This run uses the IHP SG13G2 PDK with a modified .lib file. The gates' delay, capacitance and power values were changed, so the results differ from those of the original IHP SG13G2. The other PDK files (.lef, .gds, wire RC) are unchanged.

==> src/rtl/cpu_ctrl_if.sv <==
// rtl/cpu_ctrl_if.sv - control unit <-> datapath / instruction memory signal bundle
interface cpu_ctrl_if;
    logic        start;
    logic [15:0] ins;
    logic        dp_done;
    logic        en_ram_out;
    logic        en_pc_pulse;
    logic [1:0]  pc_ctrl;
    logic [7:0]  offset_addr;
    logic [7:0]  offset;
    logic        en_in_rf;
    logic [3:0]  reg_en;
    logic        alu_in_sel;
    logic [3:0]  alu_func;
    logic [1:0]  rd;
    logic [1:0]  rs;
    logic        busy;
    logic        halted;
    logic        err;

    // controller side
    modport master (
        input  start, ins, dp_done,
        output en_ram_out, en_pc_pulse, pc_ctrl, offset_addr, offset, en_in_rf,
               reg_en, alu_in_sel, alu_func, rd, rs, busy, halted, err
    );

    // datapath / memory / host side
    modport slave (
        output start, ins, dp_done,
        input  en_ram_out, en_pc_pulse, pc_ctrl, offset_addr, offset, en_in_rf,
               reg_en, alu_in_sel, alu_func, rd, rs, busy, halted, err
    );
endinterface

==> src/rtl/cpu_ctrl.sv <==
// rtl/cpu_ctrl.sv - multi-cycle fetch/decode/execute control unit
module cpu_ctrl #(
    parameter int TIMEOUT = 16
) (
    input  logic        clk,
    input  logic        rst,
    cpu_ctrl_if.master  bus
);

    localparam int CW = $clog2(TIMEOUT + 1);

    typedef enum logic [3:0] {
        S_IDLE   = 4'd0,
        S_FETCH  = 4'd1,
        S_LOAD   = 4'd2,
        S_DECODE = 4'd3,
        S_EXEC   = 4'd4,
        S_WAIT   = 4'd5,
        S_WB     = 4'd6,
        S_PC_UPD = 4'd7,
        S_HALT   = 4'd8
    } state_t;

    state_t          state_q, state_d;
    logic [15:0]     ir_q, ir_d;
    logic [CW-1:0]   cnt_q, cnt_d;
    logic [CW-1:0]   cnt_inc;
    logic            err_q, err_d;

    // Outputs are decoded from the next state and registered, so every
    // strobe is glitch-free and lines up exactly with its state.
    logic            en_ram_q, en_ram_d;
    logic            en_pc_q, en_pc_d;
    logic [1:0]      pc_ctrl_q, pc_ctrl_d;
    logic            en_in_rf_q, en_in_rf_d;
    logic [3:0]      reg_en_q, reg_en_d;
    logic            alu_in_sel_q, alu_in_sel_d;
    logic [3:0]      alu_func_q, alu_func_d;
    logic            busy_q, busy_d;
    logic            halted_q, halted_d;

    logic [3:0]      op;

    assign op      = ir_q[15:12];
    assign cnt_inc = cnt_q + CW'(1);

    // Next-state logic and next values of the registered Moore outputs
    always_comb begin
        state_d      = state_q;
        ir_d         = ir_q;
        cnt_d        = cnt_q;
        err_d        = err_q;
        en_ram_d     = 1'b0;
        en_pc_d      = 1'b0;
        pc_ctrl_d    = 2'b00;
        en_in_rf_d   = 1'b0;
        reg_en_d     = 4'b0000;
        alu_in_sel_d = 1'b0;
        alu_func_d   = 4'd0;
        busy_d       = 1'b0;
        halted_d     = 1'b0;

        case (state_q)
            S_IDLE:   if (bus.start) state_d = S_FETCH;
            S_FETCH:  state_d = S_LOAD;
            S_LOAD: begin
                ir_d    = bus.ins;
                state_d = S_DECODE;
            end
            S_DECODE: begin
                case (op)
                    4'h1, 4'h2, 4'h3, 4'h4,
                    4'h5, 4'h6, 4'h7:       state_d = S_EXEC;
                    4'h0, 4'h8:             state_d = S_PC_UPD;
                    4'hF:                   state_d = S_HALT;
                    default: begin
                        // illegal opcode: flag it, then carry on as a NOP
                        err_d   = 1'b1;
                        state_d = S_PC_UPD;
                    end
                endcase
            end
            S_EXEC: begin
                cnt_d   = '0;
                state_d = S_WAIT;
            end
            S_WAIT: begin
                // completion on the last allowed cycle still counts as success
                if (bus.dp_done) begin
                    state_d = S_WB;
                end else begin
                    cnt_d = cnt_inc;
                    if (cnt_inc == CW'(TIMEOUT)) begin
                        err_d   = 1'b1;
                        state_d = S_HALT;
                    end
                end
            end
            S_WB:     state_d = S_PC_UPD;
            S_PC_UPD: state_d = S_FETCH;
            S_HALT:   state_d = S_HALT;
            default:  state_d = S_IDLE;
        endcase

        case (ir_d[15:12])
            4'h1: alu_func_d = 4'd1;
            4'h2: alu_func_d = 4'd2;
            4'h3: alu_func_d = 4'd3;
            4'h4: alu_func_d = 4'd4;
            4'h5: alu_func_d = 4'd5;
            4'h6: begin alu_func_d = 4'd1; alu_in_sel_d = 1'b1; end
            4'h7: begin alu_func_d = 4'd6; alu_in_sel_d = 1'b1; end
            default: begin alu_func_d = 4'd0; alu_in_sel_d = 1'b0; end
        endcase

        en_ram_d   = (state_d == S_FETCH);
        en_in_rf_d = (state_d == S_EXEC);
        en_pc_d    = (state_d == S_PC_UPD);
        if (state_d == S_WB)
            reg_en_d = 4'b0001 << ir_d[11:10];
        if (state_d == S_PC_UPD)
            pc_ctrl_d = (ir_d[15:12] == 4'h8) ? 2'b10 : 2'b01;
        busy_d   = (state_d != S_IDLE) && (state_d != S_HALT);
        halted_d = (state_d == S_HALT);
    end

    // State, instruction register, wait counter and registered outputs
    always_ff @(posedge clk or posedge rst) begin
        if (rst) begin
            state_q      <= S_IDLE;
            ir_q         <= 16'h0000;
            cnt_q        <= '0;
            err_q        <= 1'b0;
            en_ram_q     <= 1'b0;
            en_pc_q      <= 1'b0;
            pc_ctrl_q    <= 2'b00;
            en_in_rf_q   <= 1'b0;
            reg_en_q     <= 4'b0000;
            alu_in_sel_q <= 1'b0;
            alu_func_q   <= 4'd0;
            busy_q       <= 1'b0;
            halted_q     <= 1'b0;
        end else begin
            state_q      <= state_d;
            ir_q         <= ir_d;
            cnt_q        <= cnt_d;
            err_q        <= err_d;
            en_ram_q     <= en_ram_d;
            en_pc_q      <= en_pc_d;
            pc_ctrl_q    <= pc_ctrl_d;
            en_in_rf_q   <= en_in_rf_d;
            reg_en_q     <= reg_en_d;
            alu_in_sel_q <= alu_in_sel_d;
            alu_func_q   <= alu_func_d;
            busy_q       <= busy_d;
            halted_q     <= halted_d;
        end
    end

    assign bus.en_ram_out  = en_ram_q;
    assign bus.en_pc_pulse = en_pc_q;
    assign bus.pc_ctrl     = pc_ctrl_q;
    assign bus.offset_addr = ir_q[7:0];
    assign bus.offset      = ir_q[7:0];
    assign bus.en_in_rf    = en_in_rf_q;
    assign bus.reg_en      = reg_en_q;
    assign bus.alu_in_sel  = alu_in_sel_q;
    assign bus.alu_func    = alu_func_q;
    assign bus.rd          = ir_q[11:10];
    assign bus.rs          = ir_q[9:8];
    assign bus.busy        = busy_q;
    assign bus.halted      = halted_q;
    assign bus.err         = err_q;

endmodule

==> src/flat_wrapper.sv <==
// flat-port wrapper written by rule: the top's interface ports become plain ports
module cpu_ctrl_flat 
#(
    parameter int TIMEOUT = 16
)
  (clk, rst, bus_start, bus_ins, bus_dp_done, bus_en_ram_out, bus_en_pc_pulse, bus_pc_ctrl, bus_offset_addr, bus_offset, bus_en_in_rf, bus_reg_en, bus_alu_in_sel, bus_alu_func, bus_rd, bus_rs, bus_busy, bus_halted, bus_err);
  cpu_ctrl_if bus_i ();
  input  logic clk;
  input  logic rst;
  input wire logic [$bits(bus_i.start)-1:0] bus_start;
  input wire logic [$bits(bus_i.ins)-1:0] bus_ins;
  input wire logic [$bits(bus_i.dp_done)-1:0] bus_dp_done;
  output wire logic [$bits(bus_i.en_ram_out)-1:0] bus_en_ram_out;
  output wire logic [$bits(bus_i.en_pc_pulse)-1:0] bus_en_pc_pulse;
  output wire logic [$bits(bus_i.pc_ctrl)-1:0] bus_pc_ctrl;
  output wire logic [$bits(bus_i.offset_addr)-1:0] bus_offset_addr;
  output wire logic [$bits(bus_i.offset)-1:0] bus_offset;
  output wire logic [$bits(bus_i.en_in_rf)-1:0] bus_en_in_rf;
  output wire logic [$bits(bus_i.reg_en)-1:0] bus_reg_en;
  output wire logic [$bits(bus_i.alu_in_sel)-1:0] bus_alu_in_sel;
  output wire logic [$bits(bus_i.alu_func)-1:0] bus_alu_func;
  output wire logic [$bits(bus_i.rd)-1:0] bus_rd;
  output wire logic [$bits(bus_i.rs)-1:0] bus_rs;
  output wire logic [$bits(bus_i.busy)-1:0] bus_busy;
  output wire logic [$bits(bus_i.halted)-1:0] bus_halted;
  output wire logic [$bits(bus_i.err)-1:0] bus_err;
  assign bus_i.start = bus_start;
  assign bus_i.ins = bus_ins;
  assign bus_i.dp_done = bus_dp_done;
  assign bus_en_ram_out = bus_i.en_ram_out;
  assign bus_en_pc_pulse = bus_i.en_pc_pulse;
  assign bus_pc_ctrl = bus_i.pc_ctrl;
  assign bus_offset_addr = bus_i.offset_addr;
  assign bus_offset = bus_i.offset;
  assign bus_en_in_rf = bus_i.en_in_rf;
  assign bus_reg_en = bus_i.reg_en;
  assign bus_alu_in_sel = bus_i.alu_in_sel;
  assign bus_alu_func = bus_i.alu_func;
  assign bus_rd = bus_i.rd;
  assign bus_rs = bus_i.rs;
  assign bus_busy = bus_i.busy;
  assign bus_halted = bus_i.halted;
  assign bus_err = bus_i.err;
  cpu_ctrl #(.TIMEOUT(TIMEOUT)) u_core (.clk(clk), .rst(rst), .bus(bus_i));
endmodule
==> config.mk <==
export PLATFORM = ihp-sg13g2
export DESIGN_NAME = cpu_ctrl_flat
export DESIGN_NICKNAME = d
export VERILOG_FILES = /design/src/rtl/cpu_ctrl_if.sv /design/src/rtl/cpu_ctrl.sv /design/src/flat_wrapper.sv
export SDC_FILE = /design/constraint.sdc
export NUM_CORES = 1
export LEC_CHECK = 0
export BUFFER_PORTS_ARGS = -buffer_cell sg13g2_buf_4
export CELL_PAD_IN_SITES_DETAIL_PLACEMENT = 0
export CELL_PAD_IN_SITES_GLOBAL_PLACEMENT = 2
export CORE_UTILIZATION = 35
export CTS_CLUSTER_SIZE = 7
export DETAILED_ROUTE_END_ITERATION = 10
export LIB_FILES = /design/modified/sg13g2_stdcell_typ_1p20V_25C.lib
export PLACE_DENSITY_LB_ADDON = 0.1
export SLEW_MARGIN = 20
export SYNTH_ARGS = -nofsm -noshare
export SYNTH_HDL_FRONTEND = slang
export SYNTH_SLANG_ARGS = --single-unit
==> constraint.sdc <==
create_clock -name clk -period 2.05 [get_ports clk]
set_input_delay 0.41 -clock clk [delete_from_list [all_inputs] [get_ports clk]]
set_output_delay 0.41 -clock clk [all_outputs]
set_load 0.03 [all_outputs]
==> ihp-sg13g2_excerpts/config.mk <==
# Some lines of ihp-sg13g2/config.mk
# The design's config.mk overrides what is set with ?=.
export DONT_USE_CELLS += \
sg13g2_lgcp_1 \
sg13g2_sighold \
sg13g2_slgcp_1 \
sg13g2_dfrbp_2
export IO_PLACER_V ?= Metal2
export IO_PLACER_H ?= Metal3
export MIN_ROUTING_LAYER    ?= Metal2
export MAX_ROUTING_LAYER    ?= Metal5
==> ihp-sg13g2_excerpts/tech.lef <==
# Some lines of ihp-sg13g2/lef/sg13g2_tech.lef
LAYER Metal2
  TYPE ROUTING ;
  DIRECTION VERTICAL ;
  PITCH 0.48 ;
  WIDTH 0.20 ;
END Metal2
LAYER Metal3
  TYPE ROUTING ;
  DIRECTION HORIZONTAL ;
  PITCH 0.42 ;
  WIDTH 0.20 ;
END Metal3
LAYER Metal4
  TYPE ROUTING ;
  DIRECTION VERTICAL ;
  PITCH 0.48 ;
  WIDTH 0.20 ;
END Metal4
LAYER Metal5
  TYPE ROUTING ;
  DIRECTION HORIZONTAL ;
  PITCH 0.42 ;
  WIDTH 0.20 ;
END Metal5
# Some lines of ihp-sg13g2/lef/sg13g2_stdcell.lef
SITE CoreSite
  CLASS CORE ;
  SIZE 0.48 BY 3.78 ;
END CoreSite
==> ihp-sg13g2_excerpts/setRC.tcl <==
# Some lines of ihp-sg13g2/setRC.tcl
# kohm/um and pF/um, for estimates until the routed wires are extracted.
set_layer_rc -layer Metal2 -resistance 2.53519E-03 -capacitance 1.69121E-04
set_layer_rc -layer Metal3 -resistance 1.54329E-03 -capacitance 1.82832E-04
set_layer_rc -layer Metal4 -resistance 6.31424E-04 -capacitance 1.66454E-04
set_layer_rc -layer Metal5 -resistance 6.84051E-04 -capacitance 8.57431E-05
set_wire_rc -signal -resistance 2.07259E-03 -capacitance 1.73072E-04
set_wire_rc -clock -resistance 2.48603E-03 -capacitance 1.44812E-04
==> ihp-sg13g2_excerpts/modified/cells.lib <==
/* modified .lib (not the original values) */
/* An excerpt, not the whole library; the values are the modified ones that the flow read. Cells:
   for some kinds of gate, the type with the most instances after synthesis of run 1. Some cells of
   the worst setup path after layout of run 1 are included. Some of that path's arcs have their
   delay table, with only the index points near the path's slews and loads. Of an arc's conditions,
   only those that set its delay on the path are kept. Further tables are examples, with their first
   few index points only. Other cells, attributes and tables are omitted. */
/* /design/modified/sg13g2_stdcell_typ_1p20V_25C.lib (modified) */
library (sg13g2_stdcell_typ_1p20V_25C) {
  delay_model : table_lookup;
  capacitive_load_unit (1,pf);
  leakage_power_unit : "1pW";
  time_unit : "1ns";
  voltage_unit : "1V";
  input_threshold_pct_fall : 50;
  input_threshold_pct_rise : 50;
  nom_voltage : 1.2;
  output_threshold_pct_fall : 50;
  output_threshold_pct_rise : 50;
  slew_lower_threshold_pct_fall : 20;
  slew_lower_threshold_pct_rise : 20;
  slew_upper_threshold_pct_fall : 80;
  slew_upper_threshold_pct_rise : 80;
  power_lut_template (POWER_7x7ds1) {
    variable_1 : input_transition_time;
    variable_2 : total_output_net_capacitance;
  }
  lu_table_template (TIMING_DELAY_7x7ds1) {
    variable_1 : input_net_transition;
    variable_2 : total_output_net_capacitance;
  }
  power_lut_template (passive_POWER_7x1ds1) {
    variable_1 : input_transition_time;
  }
  cell (sg13g2_a21oi_1) {
    area : 9.072;
    cell_leakage_power : 122.49;
    pin (Y) {
      direction : "output";
      function : "!((A1*A2)+B1)";
    }
    pin (A1) {
      direction : "input";
      capacitance : 0.00217002;
    }
    pin (A2) {
      direction : "input";
      capacitance : 0.00219563;
    }
    pin (B1) {
      direction : "input";
      capacitance : 0.00207237;
    }
  }
  cell (sg13g2_a21oi_2) {
    area : 14.5152;
    pin (Y) {
      direction : "output";
      function : "!((A1*A2)+B1)";
      timing () {
        related_pin : "A2";
        timing_sense : negative_unate;
        timing_type : combinational;
        cell_fall (TIMING_DELAY_7x7ds1) {
          index_1 ("0.0966, 0.174, 0.3294, 0.6408");
          index_2 ("0.001, 0.0468");
          values ( \
            "0.1216, 0.310302", \
            "0.153347, 0.367417", \
            "0.196983, 0.46174", \
            "0.255071, 0.609071" \
          );
        }
      }
    }
    pin (A1) {
      direction : "input";
      capacitance : 0.00418539;
    }
    pin (A2) {
      direction : "input";
      capacitance : 0.0043778;
    }
    pin (B1) {
      direction : "input";
      capacitance : 0.00406088;
    }
  }
  cell (sg13g2_a221oi_1) {
    area : 14.5152;
    pin (Y) {
      direction : "output";
      function : "!((A1*A2)+(B1*B2)+C1)";
      timing () {
        related_pin : "A2";
        timing_sense : negative_unate;
        timing_type : combinational;
        when : "(A1 * B1 * !B2 * !C1)";
        cell_rise (TIMING_DELAY_7x7ds1) {
          index_1 ("0.0966, 0.174");
          index_2 ("0.001, 0.0234");
          values ( \
            "0.263532, 0.619151", \
            "0.299926, 0.660603" \
          );
        }
      }
    }
    pin (A1) {
      direction : "input";
      capacitance : 0.00213592;
    }
    pin (A2) {
      direction : "input";
      capacitance : 0.00216178;
    }
    pin (B1) {
      direction : "input";
      capacitance : 0.00210566;
    }
    pin (B2) {
      direction : "input";
      capacitance : 0.00217482;
    }
    pin (C1) {
      direction : "input";
      capacitance : 0.00205625;
    }
  }
  cell (sg13g2_and2_1) {
    area : 9.072;
    cell_leakage_power : 123.849;
    pin (X) {
      direction : "output";
      function : "(A*B)";
    }
    pin (A) {
      direction : "input";
      capacitance : 0.00241543;
    }
    pin (B) {
      direction : "input";
      capacitance : 0.00240931;
    }
  }
  cell (sg13g2_and3_1) {
    area : 12.7008;
    pin (X) {
      direction : "output";
      function : "(A*B*C)";
      timing () {
        related_pin : "B";
        timing_sense : positive_unate;
        timing_type : combinational;
        cell_rise (TIMING_DELAY_7x7ds1) {
          index_1 ("0.0186, 0.0966");
          index_2 ("0.001, 0.0234");
          values ( \
            "0.152621, 0.268841", \
            "0.199863, 0.317192" \
          );
        }
      }
    }
    pin (A) {
      direction : "input";
      capacitance : 0.00240893;
    }
    pin (B) {
      direction : "input";
      capacitance : 0.00238869;
    }
    pin (C) {
      direction : "input";
      capacitance : 0.00239636;
    }
  }
  cell (sg13g2_buf_1) {
    area : 7.2576;
    cell_leakage_power : 73.9124;
    pin (X) {
      direction : "output";
      function : "A";
      internal_power () {
        related_pin : "A";
        rise_power (POWER_7x7ds1) {
          index_1 ("0.0186, 0.0966");
          index_2 ("0.001, 0.0234");
          values ( \
            "0.00480011, 0.00514451", \
            "0.00457216, 0.00485445" \
          );
        }
      }
    }
    pin (A) {
      direction : "input";
      capacitance : 0.00190125;
    }
  }
  cell (sg13g2_buf_2) {
    area : 9.072;
    pin (X) {
      direction : "output";
      function : "A";
      timing () {
        related_pin : "A";
        timing_sense : positive_unate;
        timing_type : combinational;
        cell_rise (TIMING_DELAY_7x7ds1) {
          index_1 ("0.0966, 0.174, 0.3294");
          index_2 ("0.001, 0.0468");
          values ( \
            "0.126236, 0.222376", \
            "0.15894, 0.257079", \
            "0.206269, 0.310118" \
          );
        }
      }
    }
    pin (A) {
      direction : "input";
      capacitance : 0.00220018;
    }
  }
  cell (sg13g2_dfrbpq_1) {
    area : 48.9888;
    cell_leakage_power : 403.308;
    pin (Q) {
      direction : "output";
      function : "IQ";
      timing () {
        related_pin : "CLK";
        timing_sense : non_unate;
        timing_type : rising_edge;
        cell_rise (TIMING_DELAY_7x7ds1) {
          index_1 ("0.0186, 0.0966");
          index_2 ("0.001, 0.0234, 0.039");
          values ( \
            "0.193827, 0.274729, 0.328441", \
            "0.240415, 0.32203, 0.375886" \
          );
        }
      }
    }
    pin (CLK) {
      direction : "input";
      capacitance : 0.00188338;
      internal_power () {
        rise_power (passive_POWER_7x1ds1) {
          index_1 ("0.0186, 0.0966");
          values ( \
            "0.00839557, 0.00810198" \
          );
        }
      }
    }
    pin (D) {
      direction : "input";
      capacitance : 0.000965342;
    }
    pin (RESET_B) {
      direction : "input";
      capacitance : 0.00345893;
    }
    ff (IQ,IQN) {
      clear : "RESET_B'";
      clocked_on : "CLK";
      next_state : "D";
    }
  }
  cell (sg13g2_inv_1) {
    area : 5.4432;
    cell_leakage_power : 49.1425;
    pin (Y) {
      direction : "output";
      function : "!(A)";
      timing () {
        related_pin : "A";
        timing_sense : negative_unate;
        timing_type : combinational;
        cell_fall (TIMING_DELAY_7x7ds1) {
          index_1 ("0.0186, 0.0966");
          index_2 ("0.001, 0.0234");
          values ( \
            "0.023264, 0.0844134", \
            "0.0464305, 0.137884" \
          );
        }
      }
    }
    pin (A) {
      direction : "input";
      capacitance : 0.00183517;
    }
  }
  cell (sg13g2_mux2_1) {
    area : 18.144;
    cell_leakage_power : 241.412;
    pin (X) {
      direction : "output";
      function : "(!S*A0)+(S*A1)";
      timing () {
        related_pin : "A0";
        timing_sense : positive_unate;
        timing_type : combinational;
        cell_rise (TIMING_DELAY_7x7ds1) {
          index_1 ("0.0186, 0.0966, 0.174");
          index_2 ("0.001, 0.0234");
          values ( \
            "0.0902045, 0.170837", \
            "0.130753, 0.211765", \
            "0.158346, 0.240378" \
          );
        }
      }
      internal_power () {
        related_pin : "S";
        rise_power (POWER_7x7ds1) {
          index_1 ("0.0186, 0.0966, 0.174");
          index_2 ("0.001, 0.0234, 0.039");
          values ( \
            "0.00726142, 0.0075659, 0.0075879", \
            "0.00718834, 0.00747738, 0.0075241", \
            "0.00716338, 0.00739578, 0.00744506" \
          );
        }
      }
    }
    pin (A0) {
      direction : "input";
      capacitance : 0.00236347;
    }
    pin (A1) {
      direction : "input";
      capacitance : 0.00245192;
    }
    pin (S) {
      direction : "input";
      capacitance : 0.00429276;
    }
  }
  cell (sg13g2_nand2_1) {
    area : 7.2576;
    cell_leakage_power : 43.8726;
    pin (Y) {
      direction : "output";
      function : "!(A*B)";
      timing () {
        related_pin : "A";
        timing_sense : negative_unate;
        timing_type : combinational;
        cell_rise (TIMING_DELAY_7x7ds1) {
          index_1 ("0.0186, 0.0966");
          index_2 ("0.001, 0.0234, 0.039");
          values ( \
            "0.0381662, 0.145925, 0.218561", \
            "0.0734254, 0.217582, 0.292809" \
          );
        }
      }
    }
    pin (A) {
      direction : "input";
      capacitance : 0.00187585;
    }
    pin (B) {
      direction : "input";
      capacitance : 0.00193578;
    }
  }
  cell (sg13g2_nor2_1) {
    area : 7.2576;
    cell_leakage_power : 95.362;
    pin (Y) {
      direction : "output";
      function : "!(A+B)";
    }
    pin (A) {
      direction : "input";
      capacitance : 0.00297987;
    }
    pin (B) {
      direction : "input";
      capacitance : 0.00286068;
    }
  }
  cell (sg13g2_nor4_2) {
    area : 21.7728;
    pin (Y) {
      direction : "output";
      function : "!(A+B+C+D)";
      timing () {
        related_pin : "C";
        timing_sense : negative_unate;
        timing_type : combinational;
        cell_rise (TIMING_DELAY_7x7ds1) {
          index_1 ("0.0186, 0.0966, 0.174");
          index_2 ("0.001, 0.0468, 0.078");
          values ( \
            "0.162851, 0.652381, 0.980687", \
            "0.204994, 0.69888, 1.02818", \
            "0.233322, 0.742112, 1.07184" \
          );
        }
      }
    }
    pin (A) {
      direction : "input";
      capacitance : 0.0056437;
    }
    pin (B) {
      direction : "input";
      capacitance : 0.00560282;
    }
    pin (C) {
      direction : "input";
      capacitance : 0.00555862;
    }
    pin (D) {
      direction : "input";
      capacitance : 0.00542329;
    }
  }
  cell (sg13g2_o21ai_1) {
    area : 9.072;
    cell_leakage_power : 151.968;
    pin (Y) {
      direction : "output";
      function : "!((A1+A2)*B1)";
      timing () {
        related_pin : "A1";
        timing_sense : negative_unate;
        timing_type : combinational;
        cell_rise (TIMING_DELAY_7x7ds1) {
          index_1 ("0.0186, 0.0966");
          index_2 ("0.001, 0.0234, 0.039");
          values ( \
            "0.121652, 0.407001, 0.602391", \
            "0.173534, 0.465978, 0.661883" \
          );
        }
      }
    }
    pin (A1) {
      direction : "input";
      capacitance : 0.00225894;
    }
    pin (A2) {
      direction : "input";
      capacitance : 0.0022382;
    }
    pin (B1) {
      direction : "input";
      capacitance : 0.00215045;
    }
  }
  cell (sg13g2_or2_1) {
    area : 9.072;
    cell_leakage_power : 71.2349;
    pin (X) {
      direction : "output";
      function : "(A+B)";
      timing () {
        related_pin : "A";
        timing_sense : positive_unate;
        timing_type : combinational;
        cell_rise (TIMING_DELAY_7x7ds1) {
          index_1 ("0.0186, 0.0966");
          index_2 ("0.001, 0.0234");
          values ( \
            "0.0806044, 0.174948", \
            "0.133748, 0.22884" \
          );
        }
      }
    }
    pin (A) {
      direction : "input";
      capacitance : 0.00172812;
    }
    pin (B) {
      direction : "input";
      capacitance : 0.00160798;
    }
  }
  cell (sg13g2_tielo) {
    area : 7.2576;
    cell_leakage_power : 31.2379;
    pin (L_LO) {
      direction : "output";
      function : "0";
    }
  }
}
(results with the modified .lib)
Cells and area after synthesis of run 1, for the excerpt's cell types
cells by type
  cell                           count  area (um^2)
  dfrbpq_1                       40     1959.6
  buf_1                          23     166.9
  mux2_1                         17     308.4
  o21ai_1                        12     108.9
  nor2_1                         11     79.8
  nand2_1                        10     72.6
  inv_1                          8      43.5
  and2_1                         6      54.4
  a21oi_1                        5      45.4
  and3_1                         4      50.8
  or2_1                          3      27.2
  nor4_2                         2      43.5
  a21oi_2                        1      14.5
  a221oi_1                       1      14.5
  buf_2                          1      9.1
  tielo                          1      7.3
  types not in the excerpt (14)  38     439.1
  all cells                      183    3445.5

Cell delays on the worst setup path of the routed design of run 1
With extracted wires. A load is pins plus wire; the timer also models wire resistance, so a delay can differ from the table's value at that load.

launch
  kind = register to register
  clock arrival at the launching flip-flop = 0.3050 ns

arcs
  cell      pins    edge in and out  wire delay to the input (ns)  input transition (ns)  fanout  load (pF)  arc delay (ns)
  dfrbpq_1  CLK->Q  rise->rise       0.0000                        0.0566                 6       0.0250     0.3032
  buf_2     A->X    rise->rise       0.0001                        0.1330                 4       0.0137     0.1685
  inv_1     A->Y    rise->fall       0.0001                        0.0573                 4       0.0180     0.0926
  nor4_2    C->Y    fall->rise       0.0001                        0.0802                 1       0.0050     0.2396
  a21oi_2   A2->Y   rise->fall       0.0000                        0.2036                 3       0.0102     0.2063
  a221oi_1  A2->Y   fall->rise       0.0001                        0.1205                 1       0.0027     0.3023
  buf_2     A->X    rise->rise       0.0000                        0.1919                 3       0.0113     0.1865
  and3_1    B->X    rise->rise       0.0002                        0.0549                 1       0.0030     0.1848

end of the path
  arrival = 1.9895 ns
  data required time = 2.1964 ns
  setup slack = 0.2068 ns

(results with the modified .lib)
==> results of run 1 <==
## layout by cell type, fill, tap and decap left out, types with 2 or more instances in the layout
master / Yosys / layout
or2_1: 3 / 3
and3_1: 4 / 4
buf_2: 1 / 3
o21ai_1: 12 / 12
buf_4: 1 / 64
dfrbpq_1: 40 / 40
a21oi_1: 5 / 5
nor3_1: 6 / 6
nand2b_1: 6 / 6
and2_1: 6 / 6
nor2_1: 11 / 11
nor4_2: 2 / 2
nor4_1: 2 / 2
buf_1: 23 / 16
nor2b_2: 2 / 3
a21o_1: 3 / 3
nor2b_1: 4 / 3
inv_1: 8 / 8
nand3_1: 5 / 5
mux2_1: 17 / 17
nand2_1: 10 / 10
nand3b_1: 4 / 4
## cells by family (layout without fill, tap and decap cells)
group	Yosys count	count (layout)	share of synthesized area [%]
AOI/OAI and AO/OA	22	22	6.42
buffers and inverters	34	91	8.11
DFF	40	40	56.9
muxes	17	17	8.95
other	1	1	0.211
and+or+nand+nor	69	69	19.4
## area by class of cell
| type | instances | area (µm²) |
|---|---|---|
| Timing Repair Buffer | 74 | 942 |
| Tie cell | 1 | 7.26 |
| Inverter | 8 | 43.5 |
| Clock buffer | 9 | 131 |
| Sequential cell | 40 | 1960 |
| Fill cell | 551 | 5060 |
| Multi-Input combinational cell | 108 | 1200 |
## path summary, 6_finish.rpt
path	endpoint	slack (ns)	cells after the start
worst min-delay path	u_core.ir_q[4]	0.34	2
min in group asynchronous	u_core.ir_q[4]	0.52	2
max in group asynchronous	u_core.state_q[2]	0.97	4
worst max register to register	u_core.bus.pc_ctrl[1]	0.21	7
worst max-delay path	u_core.bus.pc_ctrl[1]	0.21	7
worst min register to register	u_core.ir_q[9]	0.40	1
## power by group through the flow
stage,combinational [µW],clock [µW],sequential [µW]
finish,1180,271,1230
detailed placement,1150,0,1250
global placement,1160,0,1240
global route,1290,312,1260
floorplan,788,0,1260
CTS,1160,284,1240
## cell usage after synthesis (all sizes together)
master / n / share of area, %
nand3b: 4 / 1.5
nand4: 1 / 0.32
buf: 26 / 6.8
and2: 6 / 1.6
inv: 8 / 1.3
nor4: 4 / 1.9
a221oi: 1 / 0.42
nand2b: 7 / 2.0
nor2b: 6 / 1.8
nand2: 11 / 2.4
mux2: 17 / 9.0
nor2: 11 / 2.3
nand3: 5 / 1.3
dfrbpq: 40 / 57
and3: 4 / 1.5
or2: 3 / 0.79
a21o: 3 / 1.1
o21ai: 12 / 3.2
a21oi: 6 / 1.7
nor3: 7 / 2.1
tielo: 1 / 0.21
## layer usage
layer | global-route usage [%] | vias to the layer above | routed length [µm]
Metal5 | 0 | - | 0
Metal4 | 0 | 0 | 45
Metal3 | 7.89 | 11 | 2980
Metal2 | 12.9 | 610 | 3400
Metal1 | - | 742 | -
## what timing repair did
action / in CTS / in global routing
setup buffers: 0 / 5
endpoints found under the setup margin: 0 / 6
resized for setup: 0 / 2
## per-stage QoR
step,std cells,worst slack (ns),total power (µW),instance area (µm²),utilization (%)
6_report,240,0.207,2680,4290,45.9
3_5_place_dp,226,0.0885,2400,4110,44.0
2_1_floorplan,183,0.222,2050,3450,-
3_3_place_gp,226,0.0655,2400,4110,44.0
4_1_cts,235,0.0470,2680,4240,45.4
5_1_grt,240,-0.00115,2870,4290,45.9
## sequential cells by signal (all words and copies together) (netlist names), 2 cells and up
name and flops:
u_core.bus.pc_ctrl 2, u_core.bus.reg_en 4, u_core.cnt_q 5, u_core.bus.alu_func 3
u_core.state_q 3, u_core.ir_q 16
## critical path, delay by kind of cell, from the launching register on
kind                   cells  cell delay (ns)
AOI/OAI and AO/OA          2             0.51
buffers and inverters      3             0.45
DFF                        1             0.30
and+or+nand+nor            2             0.42
==> run summary, run 1 <==
CTS Hold Bufs = 0
First-pass detailed-route iteration total = 4
Status = complete, no violations
Worst Hold Class = input pin to flop
Setup_tns = 0 ns
Gr usage total = 5.05%
Switching Fraction = 32.8%
Die W = 134 µm
Routability cong. = 0.465
Share of layout cells above drive strength 1 = 31.7%
Worst rel slew slack = 89.1%
Seq cells post-synth = 40
Post-synth cell types = 30
Critical Path Start = u_core.state_q[0]
CP Max Fanout = 6
Post-synthesis cell count = 183
Hold WS = 0.336 ns
Diode count = 0
# Taps = 0
Post-Route WL = 6430 µm
Int Pwr = 1800 µW
Number of max-cap violations = 0
Critical path data arrival time = 1.99 ns
Min-delay src = bus_ins[4]
Clock-pin slew on the worst setup and hold paths = 0.06 ns
Switching component of the power = 881 µW
Nets = 262
DRC = 0
IR drop worst, VDD = 6.95 mV
Max Slew Vio Count = 0
Crit path capture type = flop
Clock latency on the worst-skew pair = 0.31 ns
Startpoint Class = flop
WL/cell = 26.8 µm
Flop pwr share = 45.9%
Max-fanout violation count = 0
Row count = 25
Vias = 1,363
Period utilization = 89.9%
Largest net degree at the start of global routing = 9
Clock buffer depth = 2
Clk network pwr share = 10.1%
Final setup fails = 0
Fin. Hold Viols = 0
Synth warnings = 1
Critical setup path kind = flop to flop
Min Tclk post-route = 1.84 ns
HPWL Detailed = 5050 µm
Critical path's largest stage delay = 0.30 ns
Antenna violations before repair = 0
Port buffer count = 55
Syn_area_per_cell = 18.8 µm²
Reg-to-Reg Start = u_core.state_q[0]
PwrDens = 626 nW/µm²
Post-route ant nets = 0
CTS tree = built
H-Tree Depth = 3
Measured slew at the worst slew-check pin = 0.274 ns
Die Area = 18,000 µm²
Sequential area share after synthesis = 56.9%
Area Overhead vs Synth = 24.4%
Syn nets = 203
Critical Path Slowest Stage Cell = dfrbpq_1
Clock skew = 0.00944 ns
Grt ovf = 0
First-pass GRT wire length = 9680 µm
I/O pin cnt = 57
Routed vias/inst = 5.68
Most frequent CP cell = buf_2
Max Fclk = 0.543 GHz
Critical Path RT = 2.20 ns
CTS sink count = 40
Post-Syn Area = 3450 µm²
Initial Utilization = 36.9%
TritonCTS Buffers = 9
Crit path cell chain = buf_2 -> inv_1 -> nor4_2 -> a21oi_2 -> a221oi_1 -> buf_2 -> and3_1
Comb pwr share = 44.0%
Leak = 0.200 µW
Initial DRC count = 83
Core area = 9340 µm²
Number of global-route vias before repair = 1,430
DIE HEIGHT = 134 µm
CTS root buf = buf_4
Note: power is estimated with default switching activity, not from simulation.
==> inputs of run 2 (changes only) <==
--- a/config.mk
+++ b/config.mk
@@ -5,12 +5,12 @@
 export SDC_FILE = /design/constraint.sdc
 export NUM_CORES = 1
 export LEC_CHECK = 0
-export BUFFER_PORTS_ARGS = -buffer_cell sg13g2_buf_4
 export CELL_PAD_IN_SITES_DETAIL_PLACEMENT = 0
 export CELL_PAD_IN_SITES_GLOBAL_PLACEMENT = 2
-export CORE_UTILIZATION = 35
+export CORE_UTILIZATION = 25
 export CTS_CLUSTER_SIZE = 7
 export DETAILED_ROUTE_END_ITERATION = 10
+export DONT_BUFFER_PORTS = 1
 export LIB_FILES = /design/modified/sg13g2_stdcell_typ_1p20V_25C.lib
 export PLACE_DENSITY_LB_ADDON = 0.1
 export SLEW_MARGIN = 20
==> constraint.sdc (replaced) <==
create_clock -name clk -period 1.65 [get_ports clk]
set_input_delay 0.33 -clock clk [delete_from_list [all_inputs] [get_ports clk]]
set_output_delay 0.33 -clock clk [all_outputs]
set_load 0.03 [all_outputs]
(results with the modified .lib)
==> run 2 against run 1 <==
Compared with the run above: the flow now finishes with violations (negative setup slack); clock skew decreased by 0.00066 ns; non-clock buffer count decreased by 10; routed wire length increased by 3.7%; die area increased by 29%; register-to-register slack got worse by 0.25 ns; worst hold slack got worse by 0.17 ns; fmax increased by 9.1%; sequential share of layout area increased by 3.8 points; worst setup slack got worse by 0.25 ns; total power increased by 23%; first-iteration DRC count decreased by 52%; critical endpoint is now u_core.bus.pc_ctrl[0]; largest power group unchanged.
==> run summary, run 2 (synthesized netlist as in run 1, its figures left out) <==
Switching component of the power = 1140 µW
Largest net degree at the start of global routing = 9
TritonCTS Buffers = 9
Final WS setup = -0.0398 ns
Clock-pin slew on the worst setup and hold paths = 0.06 ns
Switching Fraction = 34.5%
Port buffer count = 0
Vias = 1,352
Max-fanout violation count = 0
WHS Path Cells = 1
Reg-to-Reg Start = u_core.state_q[0]
Critical Path Stages = 6
PwrDens = 831 nW/µm²
Min-delay src = bus_ins[9]
Length of routed wiring on Metal2 = 3620 µm
Gr usage total = 4.03%
CTS root buf = buf_4
Initial DRC count = 40
Comb pwr share = 33.0%
Initial Utilization = 25.9%
Leak = 0.337 µW
Routability cong. = 0.511
R2R setup slack = -0.04 ns
Max Slew Vio Count = 0
RSZ-0062 raised after global routing = true
IR drop worst, VDD = 9.53 mV
Clk network pwr share = 11.2%
Flop pwr share = 55.8%
CTS tree = built
Fillcell total = 892
Crit path cell chain = nor2b_2 -> nor4_2 -> a21oi_2 -> a221oi_1 -> buf_2 -> and3_1
R2r endpoint = u_core.bus.pc_ctrl[0]
Critical Path RT = 1.80 ns
Commonest non-fill, non-tap cell in the layout = buf_1
Crit path capture type = flop
CTS sink count = 40
Worst R2R Path Depth = 6
Fin area = 3970 µm²
Post-Layout Cell Count = 237
Die W = 152 µm
Critical path data arrival time = 1.84 ns
Crit path buf inv count = 1
Core area = 13,300 µm²
Clock skew = 0.00878 ns
Total Power = 3300 µW
Grt ovf = 0
First-pass detailed-route iteration total = 4
Period utilization = 102%
Util after Layout = 29.9%
Failing checks = negative setup slack
HPWL Detailed = 5210 µm
I/O pin cnt = 57
Nets = 252
Final setup fails = 2
Metal3 Wirelength = 2960 µm
# Taps = 0
Die Area = 23,200 µm²
Clock latency on the worst-skew pair = 0.31 ns
Area Overhead vs Synth = 15.3%
WL/cell = 28.1 µm
Largest Register = u_core.ir_q
Routed vias/inst = 5.70
Number of max-cap violations = 0
Max reg flops = 16
Clock buffer depth = 2
H-Tree Depth = 3
Startpoint Class = flop
Status = finished with violations
Commonest non-fill, non-tap cells in the layout = buf_1 (52), dfrbpq_1 (36), mux2_1 (16)
Antenna violations before repair = 0
DP Worst Slack = -0.148 ns
First-pass GRT wire length = 10,100 µm
Row count = 30
Number of global-route vias before repair = 1,429
Critical Path Slowest Stage Cell = a221oi_1
Critical setup path kind = flop to flop
Cell family with most CP delay = simple AND/OR/NAND/NOR gates
WL Metal4 = 88 µm
Worst Hold Class = input pin to flop
Fin. Hold Viols = 0
Worst rel slew slack = 85.9%
Post-route ant nets = 0
Int Pwr = 2160 µW
Post-Route WL = 6670 µm
Diode count = 0
Max Fclk = 0.592 GHz
Hold Crit Endpoint = u_core.ir_q[9]
Share of layout cells above drive strength 1 = 18.6%
DRC = 0
Critical path's largest stage delay = 0.31 ns
Measured slew at the worst slew-check pin = 0.355 ns
Min Tclk post-route = 1.69 ns
Post-Place Cells = 209
DIE HEIGHT = 152 µm
CP Max Fanout = 6
Post-DP Area = 3600 µm²
run 2: per-stage QoR:
stage                     hold slack (ns)  TNS, ns
after floorplan                     0.359   -0.243
after global placement              0.397    -1.64
after detailed placement            0.413    -1.92
after CTS                           0.149   -0.162
after global routing                0.135    -1.89
final                               0.169  -0.0536
run 2: power groups by stage:
stage | Combinational (µW) | Clock (µW) | Sequential (µW)
2_1_floorplan | 979 | 0 | 1570
3_3_place_gp | 929 | 0 | 1880
3_5_place_dp | 938 | 0 | 1870
4_1_cts | 998 | 391 | 1860
5_1_grt | 1230 | 438 | 1880
6_report | 1090 | 369 | 1840
run 2: timing repair:
action | in CTS | in global routing
setup buffers | 11 | 8
pin swaps | 2 | 14
cloned | 0 | 0
setup endpoints to repair | 25 | 30
resized for setup | 9 | 18
hold buffers | 0 | 0
run 2: layout make-up:
cell class	instances	area, µm²	area share (%)
Multi-Input combinational cell	108	1240	31.2
Timing Repair Buffer	64	544	13.7
Sequential cell	40	1970	49.5
Clock buffer	9	131	3.29
Tie cell	1	7.26	0.183
Inverter	8	45.4	1.14
Clock inverter	7	38.1	0.959
run 2: worst max-delay path by stage:
stage / from / endpoint
2_1_floorplan: u_core.bus.halted / u_core.bus.pc_ctrl[0]
4_1_cts: u_core.state_q[0] / u_core.bus.pc_ctrl[0]
3_3_place_gp: u_core.state_q[1] / u_core.bus.alu_func[2]
6_report: u_core.state_q[0] / u_core.bus.pc_ctrl[0]
3_5_place_dp: u_core.state_q[1] / u_core.bus.alu_func[2]
5_1_grt: u_core.state_q[0] / u_core.bus.pc_ctrl[0]
run 2: layer usage:
layer	GRT usage [%]	share of wire, %
Metal2	10.3	54
Metal3	6.26	44
Metal4	0.0196	1.3
Metal5	0	0
==> inputs of run 3 (changes only) <==
--- a/config.mk
+++ b/config.mk
@@ -7,12 +7,13 @@
 export LEC_CHECK = 0
 export CELL_PAD_IN_SITES_DETAIL_PLACEMENT = 0
 export CELL_PAD_IN_SITES_GLOBAL_PLACEMENT = 2
-export CORE_UTILIZATION = 25
+export CORE_UTILIZATION = 28
 export CTS_CLUSTER_SIZE = 7
 export DETAILED_ROUTE_END_ITERATION = 10
 export DONT_BUFFER_PORTS = 1
 export LIB_FILES = /design/modified/sg13g2_stdcell_typ_1p20V_25C.lib
 export PLACE_DENSITY_LB_ADDON = 0.1
+export RECOVER_POWER = 100
 export SLEW_MARGIN = 20
 export SYNTH_ARGS = -nofsm -noshare
 export SYNTH_HDL_FRONTEND = slang
(results with the modified .lib)
==> run 3 against run 2 <==
Compared with the run above: the run still ends with negative setup slack unresolved; combinational power about the same; largest cell class unchanged; worst setup slack got worse by 0.063 ns; cell count fell by 3.0%.
==> run summary, run 3 (synthesized netlist as in run 1, its figures left out) <==
Max Slew Vio Count = 0
Gr usage total = 4.27%
Diode count = 0
Port buffer count = 0
Largest Register = u_core.ir_q
Min Tclk post-route = 1.75 ns
Post-route ant nets = 0
Post-Route WL = 6440 µm
DIE HEIGHT = 146 µm
Initial DRC count = 39
Routed vias/inst = 5.80
Clock skew = 0.00775 ns
Fin area = 3930 µm²
Grt ovf = 0
Post-DP Area = 3540 µm²
IR drop worst, VDD = 6.25 mV
Commonest non-fill, non-tap cell in the layout = buf_1
Die Area = 21,300 µm²
Final setup fails = 6
TritonCTS Buffers = 9
Clock-pin slew on the worst setup and hold paths = 0.06 ns
Multi-input gate area = 1280 µm²
Fillcell total = 770
Crit path cell chain = nor2b_2 -> nor4_2 -> a21oi_2 -> a221oi_1 -> and3_1
Vias = 1,333
Failing checks = negative setup slack
Final WS setup = -0.103 ns
Core area = 11,700 µm²
First-pass detailed-route iteration total = 4
Area Overhead vs Synth = 14.2%
Commonest non-fill, non-tap cells in the layout = buf_1 (53), dfrbpq_1 (34), mux2_1 (14)
Status = finished with violations
Max Fclk = 0.571 GHz
Initial Utilization = 29.5%
Hold WS = 0.162 ns
Number of max-cap violations = 0
HPWL Detailed = 4870 µm
Critical path data arrival time = 1.91 ns
Critical path's largest stage delay = 0.42 ns
CP Max Fanout = 7
Largest net degree at the start of global routing = 9
Critical Path Slowest Stage Cell = a221oi_1
Measured slew at the worst slew-check pin = 0.342 ns
Clock latency on the worst-skew pair = 0.32 ns
DP Worst Slack = -0.129 ns
# Taps = 0
Sequential Area = 1970 µm²
Worst Hold Class = input pin to flop
DRC = 0
Routability cong. = 0.499
Share of layout cells above drive strength 1 = 20.0%
PwrDens = 832 nW/µm²
CTS tree = built
WL/cell = 28.0 µm
First-pass GRT wire length = 9640 µm
I/O pin cnt = 57
Antenna violations before repair = 0
Critical Path RT = 1.81 ns
Total Power = 3270 µW
RSZ-0062 raised after global routing = true
Die W = 146 µm
CTS sink count = 40
Row count = 28
Period utilization = 106%
Clock buffer depth = 2
Fin. Hold Viols = 0
Max reg flops = 16
Startpoint Class = flop
Max-fanout violation count = 0
Crit path capture type = flop
H-Tree Depth = 3
Number of global-route vias before repair = 1,422
CTS root buf = buf_4
Nets = 245
Critical setup path kind = flop to flop
Leak = 0.284 µW
Worst rel slew slack = 86.3%
[run 3: worst paths after layout]
kind | to | slack (ns) | startpoint | cells past startpoint
setup / recovery | u_core.bus.pc_ctrl[0] | -0.10 | u_core.state_q[0] | 5
hold / removal | u_core.ir_q[3] | 0.16 | bus_ins[3] | 1
setup reg to reg | u_core.bus.pc_ctrl[0] | -0.10 | u_core.state_q[0] | 5
hold reg to reg | u_core.cnt_q[3] | 0.42 | u_core.cnt_q[3] | 1
max in group asynchronous | u_core.bus.en_in_rf | 0.99 | rst | 2
min in group asynchronous | u_core.ir_q[0] | 0.34 | rst | 1
[run 3: cell type report]
class                   instances  area share, %
flip-flops and latches         40           50.1
repair buffers                 57           11.8
inverters                       8           1.20
tie cells                       1          0.185
clock buffers                   9           3.32
clock inverters                 7          0.969
multi-input cells             108           32.4
[run 3: metrics by stage]
| step | setup TNS (ns) | cells | utilization [%] |
|---|---|---|---|
| after floorplan | -0.243 | 183 | - |
| after global placement | -0.622 | 202 | 30.3 |
| after detailed placement | -0.742 | 202 | 30.3 |
| after CTS | -0.174 | 224 | 32.4 |
| after global routing | -2.79 | 230 | 33.7 |
| final | -0.405 | 230 | 33.7 |
[run 3: critical path: cells and delay by family, from the launching register on]
| family | cells | cell delay [ns] |
|---|---|---|
| compound gates | 2 | 0.54 |
| flops | 1 | 0.27 |
| simple gates | 3 | 0.79 |
[run 3: power by group]
| part | internal [µW] | switching [µW] |
|---|---|---|
| Sequential | 1370 | 464 |
| Clock | 178 | 193 |
| Combinational | 582 | 481 |
[run 3: repair_timing]
| item | CTS | global route |
|---|---|---|
| setup endpoints to repair | 19 | 26 |
| setup buffers | 6 | 6 |
| cloned | 0 | 0 |
| gates resized for setup | 6 | 29 |
| pin swaps | 8 | 19 |
| hold buffers | 0 | 0 |
[run 3: layer usage]
layer   track usage, %  wire (µm)  vias to the layer above
Metal4          0.0216         31                        0
Metal3            6.73       2950                        8
Metal2            10.8       3460                      607
Metal1               -          -                      718
Metal5               0          0                        -
